**src/rtl/alu_exec_unit.sv**
```systemverilog
// -----------------------------------------------------------------------------
// alu_exec_unit
//   Execute-stage ALU. Logic and arithmetic operations complete in one cycle.
//   Shifts move one bit position per cycle behind a start/busy/done handshake.
//   Result and flags are registered and change only when done is issued.
//
// Ports:
//   clk            system clock, rising edge
//   rst            asynchronous, active-high reset
//   start          operation request, sampled only while idle
//   AluControlLine 4-bit operation code from the ALU control decoder
//   a, b           operands; b[SHW-1:0] is the shift amount for shifts
//   busy           high while a shift is in flight
//   done           one-cycle pulse: result and flags are valid
//   result         registered result, held until the next completion
//   zero           result == 0
//   carry          carry-out / no-borrow / last bit shifted out
//   sign           result MSB
//   overflow       signed overflow for ADD/SUB (only with ALU_OVF_EN)
//
// Build option:
//   ALU_OVF_EN     when defined, adds the overflow output and its logic.
// -----------------------------------------------------------------------------
module alu_exec_unit #(
    parameter int WIDTH = 32,
    parameter int SHW   = 5
) (
    input  logic             clk,
    input  logic             rst,
    input  logic             start,
    input  logic [3:0]       AluControlLine,
    input  logic [WIDTH-1:0] a,
    input  logic [WIDTH-1:0] b,
    output logic             busy,
    output logic             done,
    output logic [WIDTH-1:0] result,
    output logic             zero,
    output logic             carry,
    output logic             sign
`ifdef ALU_OVF_EN
    ,
    output logic             overflow
`endif
);

    localparam logic [3:0] OP_ADD = 4'b0000;
    localparam logic [3:0] OP_SUB = 4'b0001;
    localparam logic [3:0] OP_AND = 4'b0010;
    localparam logic [3:0] OP_OR  = 4'b0011;
    localparam logic [3:0] OP_XOR = 4'b0100;
    localparam logic [3:0] OP_NOR = 4'b0101;
    localparam logic [3:0] OP_SLL = 4'b0110;
    localparam logic [3:0] OP_SRL = 4'b0111;
    localparam logic [3:0] OP_SRA = 4'b1000;

    // Compact shift-kind code kept for the duration of a shift, so the
    // opcode input is free to change once the operation is accepted.
    localparam logic [1:0] SK_SLL = 2'd0;
    localparam logic [1:0] SK_SRL = 2'd1;
    localparam logic [1:0] SK_SRA = 2'd2;

    typedef enum logic [0:0] {
        ST_IDLE  = 1'b0,
        ST_SHIFT = 1'b1
    } state_t;

    state_t           state;
    state_t           state_nxt;
    logic [WIDTH-1:0] shreg;
    logic [WIDTH-1:0] shreg_nxt;
    logic [SHW-1:0]   cnt;
    logic [SHW-1:0]   cnt_nxt;
    logic [1:0]       kind;
    logic [1:0]       kind_nxt;
    logic             done_nxt;
    logic [WIDTH-1:0] result_nxt;
    logic             carry_nxt;
    logic [SHW-1:0]   k_in;
    logic             is_shift;
    logic [WIDTH:0]   onecyc;
    logic [WIDTH:0]   step;
`ifdef ALU_OVF_EN
    logic             ovf_nxt;
`endif

    // Single-cycle operations; returns {carry, result}.
    function automatic logic [WIDTH:0] alu_onecycle(
        input logic [3:0]       op,
        input logic [WIDTH-1:0] x,
        input logic [WIDTH-1:0] y
    );
        logic [WIDTH:0] ext;
        logic [WIDTH:0] ret;
        ext = {1'b0, x} - {1'b0, y};
        case (op)
            OP_ADD:  ret = {1'b0, x} + {1'b0, y};
            // MSB of the extended difference is the borrow; carry is its inverse.
            OP_SUB:  ret = {~ext[WIDTH], ext[WIDTH-1:0]};
            OP_AND:  ret = {1'b0, x & y};
            OP_OR:   ret = {1'b0, x | y};
            OP_XOR:  ret = {1'b0, x ^ y};
            OP_NOR:  ret = {1'b0, ~(x | y)};
            default: ret = {1'b0, x};
        endcase
        return ret;
    endfunction

`ifdef ALU_OVF_EN
    // Signed overflow for ADD/SUB judged from operand and result signs.
    function automatic logic ovf_calc(
        input logic [3:0]       op,
        input logic [WIDTH-1:0] x,
        input logic [WIDTH-1:0] y
    );
        logic [WIDTH-1:0] s;
        logic             v;
        case (op)
            OP_ADD: begin
                s = x + y;
                v = (x[WIDTH-1] == y[WIDTH-1]) && (s[WIDTH-1] != x[WIDTH-1]);
            end
            OP_SUB: begin
                s = x - y;
                v = (x[WIDTH-1] != y[WIDTH-1]) && (s[WIDTH-1] != x[WIDTH-1]);
            end
            default: begin
                s = {WIDTH{1'b0}};
                v = 1'b0;
            end
        endcase
        return v;
    endfunction
`endif

    // One shift step; returns {bit shifted out, new value}.
    function automatic logic [WIDTH:0] shift_step(
        input logic [1:0]       k,
        input logic [WIDTH-1:0] v
    );
        logic [WIDTH:0] ret;
        case (k)
            SK_SLL:  ret = {v[WIDTH-1], v[WIDTH-2:0], 1'b0};
            SK_SRL:  ret = {v[0], 1'b0, v[WIDTH-1:1]};
            SK_SRA:  ret = {v[0], v[WIDTH-1], v[WIDTH-1:1]};
            default: ret = {1'b0, v};
        endcase
        return ret;
    endfunction

    assign k_in     = b[SHW-1:0];
    assign is_shift = (AluControlLine == OP_SLL) || (AluControlLine == OP_SRL) ||
                      (AluControlLine == OP_SRA);
    assign onecyc   = alu_onecycle(AluControlLine, a, b);
    assign step     = shift_step(kind, shreg);
    assign busy     = (state == ST_SHIFT);

    // State register.
    always_ff @(posedge clk or posedge rst) begin
        if (rst) begin
            state <= ST_IDLE;
        end else begin
            state <= state_nxt;
        end
    end

    // Next-state logic: only a nonzero shift leaves IDLE.
    always_comb begin
        state_nxt = state;
        case (state)
            ST_IDLE: begin
                if (start && is_shift && (k_in != {SHW{1'b0}})) begin
                    state_nxt = ST_SHIFT;
                end else begin
                    state_nxt = ST_IDLE;
                end
            end
            ST_SHIFT: begin
                if (cnt == SHW'(1)) begin
                    state_nxt = ST_IDLE;
                end else begin
                    state_nxt = ST_SHIFT;
                end
            end
            default: state_nxt = ST_IDLE;
        endcase
    end

    // Output/datapath next values; everything holds unless an operation completes.
    always_comb begin
        done_nxt   = 1'b0;
        result_nxt = result;
        carry_nxt  = carry;
        shreg_nxt  = shreg;
        cnt_nxt    = cnt;
        kind_nxt   = kind;
`ifdef ALU_OVF_EN
        ovf_nxt    = overflow;
`endif
        case (state)
            ST_IDLE: begin
                if (start) begin
                    if (is_shift) begin
                        if (k_in == {SHW{1'b0}}) begin
                            done_nxt   = 1'b1;
                            result_nxt = a;
                            carry_nxt  = 1'b0;
`ifdef ALU_OVF_EN
                            ovf_nxt    = 1'b0;
`endif
                        end else begin
                            shreg_nxt = a;
                            cnt_nxt   = k_in;
                            case (AluControlLine)
                                OP_SLL:  kind_nxt = SK_SLL;
                                OP_SRL:  kind_nxt = SK_SRL;
                                default: kind_nxt = SK_SRA;
                            endcase
                        end
                    end else begin
                        done_nxt   = 1'b1;
                        result_nxt = onecyc[WIDTH-1:0];
                        carry_nxt  = onecyc[WIDTH];
`ifdef ALU_OVF_EN
                        ovf_nxt    = ovf_calc(AluControlLine, a, b);
`endif
                    end
                end else begin
                    done_nxt = 1'b0;
                end
            end
            ST_SHIFT: begin
                shreg_nxt = step[WIDTH-1:0];
                cnt_nxt   = cnt - SHW'(1);
                // Last step: publish the shifted value and the bit that fell out.
                if (cnt == SHW'(1)) begin
                    done_nxt   = 1'b1;
                    result_nxt = step[WIDTH-1:0];
                    carry_nxt  = step[WIDTH];
`ifdef ALU_OVF_EN
                    ovf_nxt    = 1'b0;
`endif
                end else begin
                    done_nxt = 1'b0;
                end
            end
            default: done_nxt = 1'b0;
        endcase
    end

    // Datapath and output registers; zero/sign follow the new result only on done.
    always_ff @(posedge clk or posedge rst) begin
        if (rst) begin
            done     <= 1'b0;
            result   <= {WIDTH{1'b0}};
            zero     <= 1'b0;
            carry    <= 1'b0;
            sign     <= 1'b0;
            shreg    <= {WIDTH{1'b0}};
            cnt      <= {SHW{1'b0}};
            kind     <= SK_SLL;
`ifdef ALU_OVF_EN
            overflow <= 1'b0;
`endif
        end else begin
            done   <= done_nxt;
            result <= result_nxt;
            carry  <= carry_nxt;
            shreg  <= shreg_nxt;
            cnt    <= cnt_nxt;
            kind   <= kind_nxt;
`ifdef ALU_OVF_EN
            overflow <= ovf_nxt;
`endif
            if (done_nxt) begin
                zero <= (result_nxt == {WIDTH{1'b0}});
                sign <= result_nxt[WIDTH-1];
            end
        end
    end

endmodule

```
**config.mk**
```make
export PLATFORM = asap7
export DESIGN_NAME = alu_exec_unit
export DESIGN_NICKNAME = d
export VERILOG_FILES = /design/src/rtl/alu_exec_unit.sv
export SDC_FILE = /design/constraint.sdc
export NUM_CORES = 1
export LEC_CHECK = 0
export ABC_AREA = 0
export BUFFER_PORTS_ARGS = -buffer_cell BUFx4_ASAP7_75t_R
export CAP_MARGIN = 10
export CELL_PAD_IN_SITES_DETAIL_PLACEMENT = 2
export CELL_PAD_IN_SITES_GLOBAL_PLACEMENT = 2
export CORE_MARGIN = 1.5
export CORE_UTILIZATION = 43
export CORNER = TC
export CTS_CLUSTER_SIZE = 8
export DETAILED_ROUTE_END_ITERATION = 10
export PLACE_DENSITY_LB_ADDON = 0.1
export RECOVER_POWER = 100
export SYNTH_ARGS = -nofsm -noshare
export SYNTH_HDL_FRONTEND = slang
export SYNTH_SLANG_ARGS = --single-unit
```
**constraint.sdc**
```tcl
# times in ps, capacitances in fF
create_clock -name clk -period 1280 [get_ports clk]
set_input_delay 0 -clock clk [delete_from_list [all_inputs] [get_ports clk]]
set_output_delay 0 -clock clk [all_outputs]
set_load 5 [all_outputs]
```
==> results of run 1 <==
==> layout make-up <==
type	count	share of cell area, %
multi-input cells	1410	72.9
tie cells	76	1.55
well taps	160	2.18
flip-flops and latches	76	13.5
inverters	144	2.95
clock buffers	14	1.16
repair buffers	123	5.75
clock inverters	2	0.0750
==> worst register-to-register path: cells and delay by family (launching register included) <==
| kind | cells | stage delay (ps) |
|---|---|---|
| AO/OA/AOI/OAI | 5 | 195 |
| flip-flops | 1 | 153 |
| AND/OR/NAND/NOR | 6 | 247 |
| buffers and inverters | 1 | 155 |
==> final timing paths <==
check	slack (ps)	startpoint	endpoint	depth (start not counted)
worst max-delay path	510	kind[0]$_DFFE_PP0P_	zero$_DFFE_PP0P_	12
worst min-delay path	4	b[0]	cnt[0]$_DFFE_PP0P_	3
worst max register to register	510	kind[0]$_DFFE_PP0P_	zero$_DFFE_PP0P_	12
worst min register to register	59	carry$_DFFE_PP0P_	carry$_DFFE_PP0P_	1
max in group asynchronous	1022	rst	result[30]$_DFF_PP0_	4
min in group asynchronous	49	rst	shreg[2]$_DFFE_PP0P_	3
==> stage by stage <==
step,instance area (sq um),hold slack (ps)
2_1_floorplan,207,27.4
3_3_place_gp,211,40.9
3_5_place_dp,211,41.2
4_1_cts,214,1.60
5_1_grt,214,0.839
6_report,214,3.87
==> cells by family (layout without fill, tap and decap cells) <==
family,count (synthesis),count (layout)
AOI/OAI and AO/OA,717,717
adders and majority gates,45,45
xor gates and xnor gates,98,98
other,1,76
buffers and inverters,310,283
DFF,76,76
and+or+nand+nor,550,550
==> layer usage <==
metal | vias to the layer above | GRT usage (%) | share of wire [%]
M1 | 6596 | - | -
M2 | 10900 | 33.8 | 40
M3 | 1218 | 26.4 | 47
M4 | 89 | 2.83 | 11
M5 | 0 | 1.93 | 1.7
M6 | 0 | 0 | 0
M7 | - | 0 | 0
==> cell usage in the layout, fill, tap and decap left out, types with 27 or more instances in the layout <==
| master | n |
|---|---|
| AOI21x1 | 27 |
| AO21x1 | 273 |
| INVx1 | 143 |
| XNOR2x2 | 46 |
| OA211x2 | 114 |
| BUFx4 | 106 |
| OA21x2 | 71 |
| AND3x1 | 71 |
| OR2x2 | 37 |
| OR3x1 | 44 |
| AND2x2 | 156 |
| AND4x1 | 27 |
| MAJx2 | 43 |
| TIEHIx1 | 76 |
| NAND2x1 | 94 |
| AO32x1 | 42 |
| AO221x1 | 43 |
| DFFASRHQNx1 | 76 |
| XOR2x2 | 52 |
| NOR2x1 | 73 |
==> flip-flops by register name, indices dropped and copies added (netlist names) <==
name	flops
result	32
cnt	5
busy	1
zero	1
sign	1
carry	1
shreg	32
done	1
kind	2
==> power groups by stage <==
stage          clock network (mW)  logic, mW  registers (mW)
2_1_floorplan                   0      0.449           0.149
3_3_place_gp                    0      0.526           0.155
3_5_place_dp                    0      0.531           0.156
4_1_cts                    0.0663      0.534           0.154
5_1_grt                    0.0682      0.557           0.157
6_report                   0.0656      0.537           0.155
==> summary.txt, run 1 <==
Job
  – Max_cap viols: 0

Layout
  – Layout fillers: around 3200
  – Util after Layout: about 46%
  – Multi-input gate area: about 160 sq um
  – Area growth syn-to-layout: 5.13%
  – Nets: between 1500 and 2000
  – Post-route insts no fill: about 2000
  – N_diodes: 0
  – Register Area: between 20 and 30 sq um
  – Share of cells above drive strength 1: between 30 and 40%

Setup path
  – Crit end category: register
  – CP dominant cell by count: OR5x1
  – CP arrival: roughly 800 ps
  – Worst path max stage delay: approximately 150 ps
  – Critical Path Start Type: register
  – Critical path's slowest cell: DFFASRHQNx1
  – Worst endpoint required time: 1315 ps
  – CP delay by family, top: simple AND/OR/NAND/NOR gates
  – Setup CP Type: reg -> reg
  – Crit-path max FO: 35
  – WP buf/inv: 1
  – Crit-path cells: INVx1, OA211x2, AO21x1, AND3x1, AO221x1, AO31x2, OR5x1, OR4x1, OR5x1, OR5x1, OR5x1, OAI22x1

Timing
  – Fmax: approximately 1300 MHz
  – Final Setup Violations: 0
  – Skew final: 3.14 ps
  – Worst-margin pin slew: around 340 ps
  – Part of the cycle the worst path needs: 60.2%
  – Final Slew Violations: 53
  – Minimum clock period: roughly 770 ps
  – Min setup slack post-route: just over 500 ps
  – Final Hold Viols: 0
  – Slew headroom: -7.19%
  – Setup TNS: 0 ps
  – RSZ-0062 raised after global routing: false

Floorplanning
  – Initial Util: about 43%
  – Die width: approximately 25 microns
  – Site Rows: 80
  – DIE AREA: roughly 610 sq um
  – Die height: roughly 25 microns
  – I/O pin cnt: ~110
  – Core ar.: roughly 470 sq um

Yosys
  – Count leader, synth: AO21x1
  – Post-synthesis simple-gate area fraction: about a quarter
  – Register bit count reported by yosys: 76
  – Post-synth cell types: 44
  – Synth area leaders: DFFASRHQNx1, AO21x1, AND2x2
  – Compound-Gate Fraction of Synth Area: slightly above 40%
  – Xor/xnor share of the synthesized area: a little under 8%
  – Yosys warning count: 1
  – Fraction of registers with async set/reset: 100%
  – Mapped Cells: between 1500 and 2000
  – Share of the synthesized area in the top cell type: roughly 14%
  – Cell taking the most area after synthesis: DFFASRHQNx1
  – Mean Syn Cell Area: 0.113 sq um
  – Post-Syn Area: between 200 and 250 sq um
  – Main combinational cell family by area after synthesis: compound AO/OA/AOI/OAI gates
  – Synth Flop Type: DFFASRHQNx1
  – Synth cell count leaders: AO21x1, BUFx2, AND2x2
  – Post-synthesis adder-cell area fraction: under 10%
  – Register area share after synthesis: ~14%

Pwr
  – PwrDens: between 3000 and 4000 nW/um^2
  – Clock power share: roughly 8.7%
  – Pwr Total: about 760 uW
  – Leakage: about 160 nW
  – Sw Share: a little under half
  – Max rail drop VDD: 2.72 mV
  – Int Pwr: about 410 uW
  – Psw: between 300 and 400 uW
  – Combinational power share: between 70% and 80%
  – Seq pwr share: 20.4%

Status
  – Failing checks: max-slew violations
  – Status: finished, violations left

Clock network
  – Worst skew pair latency: between 50 and 60 ps
  – CTS sink count: 76
  – CTS tree: built
  – Post-CTS setup buffers: 0
  – Max Buffers Root-to-Sink: 2
  – Clk root buf: BUFx8
  – H-Tree Depth: 3
  – Clock-pin slew of the registers on the worst-case setup and hold paths: between 15 and 20 ps
  – Hold Buf Count CTS: 4
  – Cts bufs inserted: 9
  – PostCTS Resize Cnt: 0

Global route
  – Gr ovfl total: 0
  – GR Util All Layers: a little over an eighth
  – Largest net degree at the start of global routing: 84
  – First-pass GRT wire length: 10300 microns
  – Vias in the first global route: roughly 17000

Routing
  – Remaining DRCs: 0
  – Final wirelength: between 7000 and 8000 microns
  – Drt via density: between 9 and 10
  – Drt pass-1 iters: 4
  – Wire per inst: ~3.5 microns
  – DRT iter0 DRCs: roughly 530
  – Via count: about 19000
  – Routed length on M4: 790 microns
  – Routed Antenna Nets: 0
  – M3 WL post-DR: approximately 3400 microns
  – M2 Wirelength: about 2800 microns

Placement
  – Post-Place Worst Slack: 516 ps
  – Port Buffer Count: between 100 and 150
  – Post-DP HPWL: between 5000 and 6000 microns
  – Placer Congestion: between 0.5 and 0.6
  – Inst Count DP: 1985

Min path
  – Worst min-delay path class: in -> reg
No activity file was read; power rests on OpenSTA's default activity.
==> run 2, diff against run 1 <==
- CORE_UTILIZATION: 43 -> 36
- clock period: 1280 -> 690 ps (I/O delays scaled with it)
==> run 2 against run 1 <==
Against the previous run: the flow now finishes without violations; register-to-register slack lost 420 ps; hold slack got worse by 1.1 ps; cell area rose by 0.85%; global-route usage shrank 1.3 points; via count up 0.46%; core utilization down 7.0 points; critical path depth up 1; clock power is 71% higher; clock skew rose by 0.58 ps; count of clock-buffer cells in the layout unchanged; critical endpoint unchanged; largest power group unchanged.
==> summary.txt, run 2 (synthesized netlist as in run 1, its figures left out) <==
Status
  – Status: finished, final reports clean (was finished, violations left)

Layout
  – Multi-input gate area: 156 sq um (unchanged)
  – Commonest non-fill, non-tap cell in the layout: AO21x1 (unchanged)
  – Most frequent cells in the layout: AO21x1, AND2x2, INVx1, OA211x2, BUFx4 (unchanged)
  – Nets: 1934 (was 1913)
  – Share of cells above drive strength 1: 39.8% (was 39.2%)
  – Layout fillers: 3554 (was 3237)
  – Registers with the most flip-flops: result (32), shreg (32), cnt (5) (unchanged)
  – N_diodes: 0 (unchanged)
  – Register Area: 28.8 sq um (unchanged)
  – Post-route insts no fill: 2039 (was 2005)
  – Area growth syn-to-layout: 6.02% (was 5.13%)

Pwr
  – Max rail drop VDD: 2.14 mV (was 2.72 mV)
  – Leakage: 159 nW (was 157 nW)
  – PwrDens: 6510 nW/um^2 (was 3540 nW/um^2)

Clock network
  – Worst skew pair latency: 57 ps (was 56 ps)
  – Cts bufs inserted: 9 (unchanged)
  – H-Tree Depth: 3 (unchanged)
  – Clk root buf: BUFx8 (unchanged)
  – Clock-pin slew of the registers on the worst-case setup and hold paths: 18 ps (was 16 ps)
  – CTS sink count: 76 (unchanged)
  – PostCTS Resize Cnt: 0 (unchanged)
  – CTS tree: built (unchanged)
  – Max Buffers Root-to-Sink: 2 (unchanged)

Routing
  – Routed Antenna Nets: 0 (unchanged)
  – Routed length on M4: 599 microns (was 790 microns)
  – Via count: 18900 (was 18800)
  – Drt pass-1 iters: 6 (was 4)
  – Final wirelength: 7460 microns (was 7120 microns)
  – M2 Wirelength: 3220 microns (was 2830 microns)
  – M3 WL post-DR: 3510 microns (was 3370 microns)
  – Drt via density: 9.25 (was 9.36)
  – Remaining DRCs: 0 (unchanged)
  – Wire per inst: 3.66 microns (was 3.55 microns)
  – DRT iter0 DRCs: 430 (was 532)

Placement
  – Post-Place Worst Slack: 98.7 ps (was 516 ps)
  – Inst Count DP: 2019 (was 1985)
  – Port Buffer Count: 107 (unchanged)
  – Placer Congestion: 0.612 (was 0.594)
  – Post-DP HPWL: 5940 microns (was 5510 microns)

Timing
  – Slew headroom: 19.4% (was -7.19%)
  – Min setup slack post-route: 78.8 ps (was 510 ps)
  – Setup TNS: 0 ps (unchanged)
  – Final Slew Violations: 0 (was 53)
  – WHS: 2.74 ps (was 3.87 ps)
  – Skew final: 3.72 ps (was 3.14 ps)
  – Worst-margin pin slew: 258 ps (was 343 ps)
  – RSZ-0062 raised after global routing: false (unchanged)
  – Part of the cycle the worst path needs: between 80% and 90%
  – Final Hold Viols: 0 (unchanged)
  – Fmax: approximately 1600 MHz
  – Minimum clock period: about 610 ps
  – Final Setup Violations: 0 (unchanged)

Floorplanning
  – Die width: 26.8 microns (was 24.8 microns)
  – DIE AREA: 717 sq um (was 613 sq um)
  – I/O pin cnt: 108 (unchanged)
  – Die height: 26.8 microns (was 24.8 microns)
  – Site Rows: 87 (was 80)
  – Core ar.: 558 sq um (was 469 sq um)
  – Initial Util: 36.5% (was 43.4%)

Job
  – Max_cap viols: 0 (unchanged)

Global route
  – Vias in the first global route: 16500 (was 16600)
  – GR Util All Layers: 12.1% (was 13.4%)
  – First-pass GRT wire length: 10600 microns (was 10300 microns)
  – Largest net degree at the start of global routing: 55 (was 84)
  – Gr ovfl total: 0 (unchanged)

Setup path
  – Critical Path Start Type: primary input (was register)
  – CP arrival: 645 ps (was 805 ps)
  – Crit end category: register (unchanged)
  – Crit-path max FO: 23 (was 35)
  – Worst endpoint required time: 724 ps (was 1315 ps)
  – Setup CP Type: in -> reg (was reg -> reg)

Min path
  – Worst min-delay path class: in -> reg (unchanged)
## run 2: changes by cell type in the layout (fill, tap and decap cells not counted)
cell and delta:
BUFx2 +11, BUFx10 -1, INVx4 -1, BUFx3 +12, INVx1 +1, INVx2 -1
BUFx4 -1, BUFx6f +1, BUFx8 -1
## run 2: layout make-up
| type | instances | share of cell area [%] |
|---|---|---|
| inverter | 144 | 2.92 |
| tie | 76 | 1.54 |
| multi-input combinational | 1410 | 72.2 |
| clock inverter | 1 | 0.0338 |
| sequential | 76 | 13.4 |
| timing repair buffer | 144 | 6.51 |
| clock buffer | 14 | 1.04 |
| tap | 174 | 2.35 |
## run 2: worst paths after layout
kind / slack (ps) / depth (start not counted) / endpoint / startpoint
hold reg to reg: 58 / 1 / carry$_DFFE_PP0P_ / carry$_DFFE_PP0P_
setup reg to reg: 92 / 12 / zero$_DFFE_PP0P_ / cnt[3]$_DFFE_PP0P_
min in group asynchronous: 37 / 4 / shreg[2]$_DFFE_PP0P_ / rst
max in group asynchronous: 450 / 5 / result[27]$_DFF_PP0_ / rst
setup / recovery: 79 / 13 / zero$_DFFE_PP0P_ / AluControlLine[3]
hold / removal: 3 / 3 / cnt[3]$_DFFE_PP0P_ / b[3]
## run 2: through the flow
stage	cell area (sq um)	utilization (%)	power [mW]
floorplan	207	-	1.11
global placement	214	38.3	1.28
detailed placement	214	38.3	1.29
CTS	216	38.7	1.40
global route	216	38.7	1.45
finish	216	38.7	1.40
## run 2: worst max-delay path, cell delays in order
cell	delay, ps
BUFx2	49
INVx1	64
OR4x1	69
AND2x2	63
OA21x2	52
OR3x1	31
OA211x2	40
OR5x1	48
OR4x1	40
OR5x1	51
OR5x1	49
OR5x1	50
OAI22x1	16
## run 2: repair_timing
item,4_1_cts,5_1_grt
setup buffers,0,0
hold buffers,5,0
endpoints found under the hold margin,24,0
## run 2: report_power, final
part / leakage, nW / total (mW) / internal (mW) / switching [mW]
Clock: 3.08 / 0.112 / 0.0621 / 0.0499
Combinational: 143 / 1.01 / 0.477 / 0.528
Sequential: 13.2 / 0.287 / 0.226 / 0.0603
Total: 159 / 1.40 / 0.766 / 0.638
## run 2: per-layer routing
| layer | GRT usage (%) | up-vias | share of wire [%] |
|---|---|---|---|
| M3 | 23.8 | 1005 | 47 |
| M6 | 0 | 0 | 0 |
| M1 | - | 6637 | - |
| M7 | 0 | - | 0 |
| M5 | 1.56 | 0 | 1.6 |
| M4 | 2.15 | 98 | 8.0 |
| M2 | 31.1 | 11100 | 43 |
==> run 3, diff against run 2 <==
- CORE_UTILIZATION: 36 -> 40
- clock period: 690 -> 614 ps (I/O delays scaled with it)
==> run 3 against run 2 <==
Against the previous run: worst setup slack got worse by 49 ps; clock power increased by 19%; sequential power up 13%; largest cell class unchanged.
==> summary.txt, run 3 (synthesized netlist as in run 1, its figures left out) <==
Placement
  – Port Buffer Count: 107 (unchanged)
  – Area of placed instances: 214 sq um (about the same)
  – Placer Congestion: 0.603 (was 0.612)
  – Inst Count DP: 2020 (was 2019)
  – Post-DP HPWL: 5830 microns (was 5940 microns)

Floorplanning
  – Die height: 25.6 microns (was 26.8 microns)
  – Core ar.: 505 sq um (was 558 sq um)
  – DIE AREA: 653 sq um (was 717 sq um)
  – Initial Util: 40.3% (was 36.5%)
  – I/O pin cnt: 108 (unchanged)
  – Site Rows: 83 (was 87)
  – Die width: 25.6 microns (was 26.8 microns)

Global route
  – Gr ovfl total: 0 (unchanged)
  – Vias in the first global route: 16700 (was 16500)
  – First-pass GRT wire length: 10400 microns (was 10600 microns)
  – GR Util All Layers: 13.0% (was 12.1%)
  – Largest net degree at the start of global routing: 72 (was 55)

Routing
  – Routed Antenna Nets: 0 (unchanged)
  – Drt pass-1 iters: 5 (was 6)
  – Drt via density: 9.32 (was 9.25)
  – Wire per inst: 3.57 microns (was 3.66 microns)
  – Final wirelength: 7280 microns (was 7460 microns)
  – DRT iter0 DRCs: 603 (was 430)
  – Remaining DRCs: 0 (unchanged)
  – Via count: 19000 (was 18900)

Clock network
  – Max Buffers Root-to-Sink: 2 (unchanged)
  – H-Tree Depth: 3 (unchanged)
  – Worst skew pair latency: 57 ps (about the same)
  – Cts bufs inserted: 9 (unchanged)
  – Clk root buf: BUFx8 (unchanged)
  – CTS sink count: 76 (unchanged)
  – CTS tree: built (unchanged)
  – Clock-pin slew of the registers on the worst-case setup and hold paths: 16 ps (was 18 ps)
  – Post-CTS setup buffers: 0 (unchanged)

Timing
  – WHS: 2.52 ps (was 2.74 ps)
  – RSZ-0062 raised after global routing: false (unchanged)
  – Worst-margin pin slew: 295 ps (was 258 ps)
  – Setup TNS: 0 ps (unchanged)
  – Part of the cycle the worst path needs: a little over nine tenths
  – Slew headroom: 7.79% (was 19.4%)
  – Final Slew Violations: 0 (unchanged)
  – Skew final: 4.34 ps (was 3.72 ps)
  – Minimum clock period: roughly 580 ps
  – Final Setup Violations: 0 (unchanged)
  – Fmax: between 1500 and 2000 MHz
  – Final Hold Viols: 0 (unchanged)

Setup path
  – Crit-path max FO: 18 (was 23)
  – CP dominant cell by count: OR5x1 (unchanged)
  – Crit end category: register (unchanged)
  – Critical Path Start Type: register (was primary input)
  – Reg-to-reg endpoint: zero$_DFFE_PP0P_ (unchanged)
  – Crit-path cells: BUFx3, NAND2x1, OA211x2, AO21x1, AND3x1, AO221x1, AO31x2, OR5x1, OR4x1, OR5x1, OR5x1, OR5x1, OAI22x1 (was BUFx2, INVx1, OR4x1, AND2x2, OA21x2, OR3x1, OA211x2, OR5x1, OR4x1, OR5x1, OR5x1, OR5x1, OAI22x1)
  – R2R cell count: 13 (was 12)
  – Critical path's slowest cell: DFFASRHQNx1 (was OR4x1)
  – Setup CP Type: reg -> reg (was in -> reg)
  – Worst path max stage delay: 99 ps (was 69 ps)
  – CP arrival: 618 ps (was 645 ps)
  – Worst endpoint required time: 648 ps (was 724 ps)
  – R2r startpoint: kind[1]$_DFFE_PP0P_ (was cnt[3]$_DFFE_PP0P_)
  – R2R Setup Slk: 30 ps (was 92 ps)

Layout
  – Nets: 1943 (was 1934)
  – N_diodes: 0 (unchanged)
  – Commonest non-fill, non-tap cell in the layout: AO21x1 (unchanged)
  – Post-route cell area: 216 sq um (about the same)
  – Share of cells above drive strength 1: 40.1% (was 39.8%)
  – Layout fillers: 3324 (was 3554)
  – Post-route insts no fill: 2040 (was 2039)
  – Most frequent cells in the layout: AO21x1, AND2x2, INVx1, OA211x2, BUFx4 (unchanged)
  – Registers with the most flip-flops: result (32), shreg (32), cnt (5) (unchanged)
  – Area growth syn-to-layout: 6.34% (was 6.02%)

Min path
  – Hold path depth: 3 (unchanged)
  – HP Start: b[0] (was b[3])
  – Hold EP: cnt[0]$_DFFE_PP0P_ (was cnt[3]$_DFFE_PP0P_)
  – Worst min-delay path class: in -> reg (unchanged)

Pwr
  – PwrDens: 7360 nW/um^2 (was 6510 nW/um^2)
  – Leakage: 160 nW (was 159 nW)
  – Max rail drop VDD: 3.38 mV (was 2.14 mV)
  – Pwr Total: 1.59 mW (was 1.40 mW)

Status
  – Status: finished, final reports clean (unchanged)

Job
  – Max_cap viols: 0 (unchanged)
## run 3: routing by layer
| metal | vias up | GRT usage [%] | wire (microns) |
|---|---|---|---|
| M2 | 11100 | 32.7 | 2960 |
| M3 | 1195 | 25.9 | 3480 |
| M5 | 2 | 1.93 | 149 |
| M7 | - | 0 | 0 |
| M1 | 6655 | - | - |
| M6 | 0 | 0 | 1 |
| M4 | 112 | 2.22 | 682 |
## run 3: cell type report
cell class | count | area, sq um | share of cell area, %
Inverter | 144 | 6.30 | 2.91
Tie cell | 76 | 3.32 | 1.54
Multi-Input combinational cell | 1410 | 156 | 72.0
Timing Repair Buffer | 153 | 14.8 | 6.82
Tap cell | 166 | 4.84 | 2.24
Clock buffer | 15 | 2.48 | 1.15
Sequential cell | 76 | 28.8 | 13.3
## run 3: timing repair
action,4_1_cts,5_1_grt
resized for setup,0,0
hold buffers,5,0
hold endpoints to repair,29,0
## run 3: worst max path at each step
| stage | to | cells after the start | startpoint | slack, ps |
|---|---|---|---|---|
| floorplan | zero$_DFFE_PP0P_ | 13 | kind[1]$_DFFE_PP0P_ | 72 |
| global placement | zero$_DFFE_PP0P_ | 13 | kind[1]$_DFFE_PP0P_ | 47 |
| detailed placement | zero$_DFFE_PP0P_ | 13 | kind[1]$_DFFE_PP0P_ | 39 |
| CTS | zero$_DFFE_PP0P_ | 13 | kind[1]$_DFFE_PP0P_ | 37 |
| global route | zero$_DFFE_PP0P_ | 13 | kind[1]$_DFFE_PP0P_ | 20 |
| finish | zero$_DFFE_PP0P_ | 13 | kind[1]$_DFFE_PP0P_ | 30 |
## run 3: power by group
| part | internal (mW) | leakage [nW] | switching (mW) |
|---|---|---|---|
| Combinational | 0.540 | 144 | 0.598 |
| Sequential | 0.255 | 13.2 | 0.0683 |
| Clock | 0.0773 | 3.38 | 0.0553 |
| Total | 0.872 | 160 | 0.722 |
## run 3: per-stage QoR
step	setup slack [ps]	util, %
after floorplan	72.0	-
after global placement	46.9	42.4
after detailed placement	38.6	42.4
after CTS	36.5	43.0
after global routing	19.9	42.9
final	29.7	42.9
## run 3: worst max-delay path, delay by kind of cell (launching register included)
kind / cells / cell delay (ps)
flops: 1 / 99
simple gates: 7 / 266
buf+inv: 1 / 52
compound gates: 5 / 141
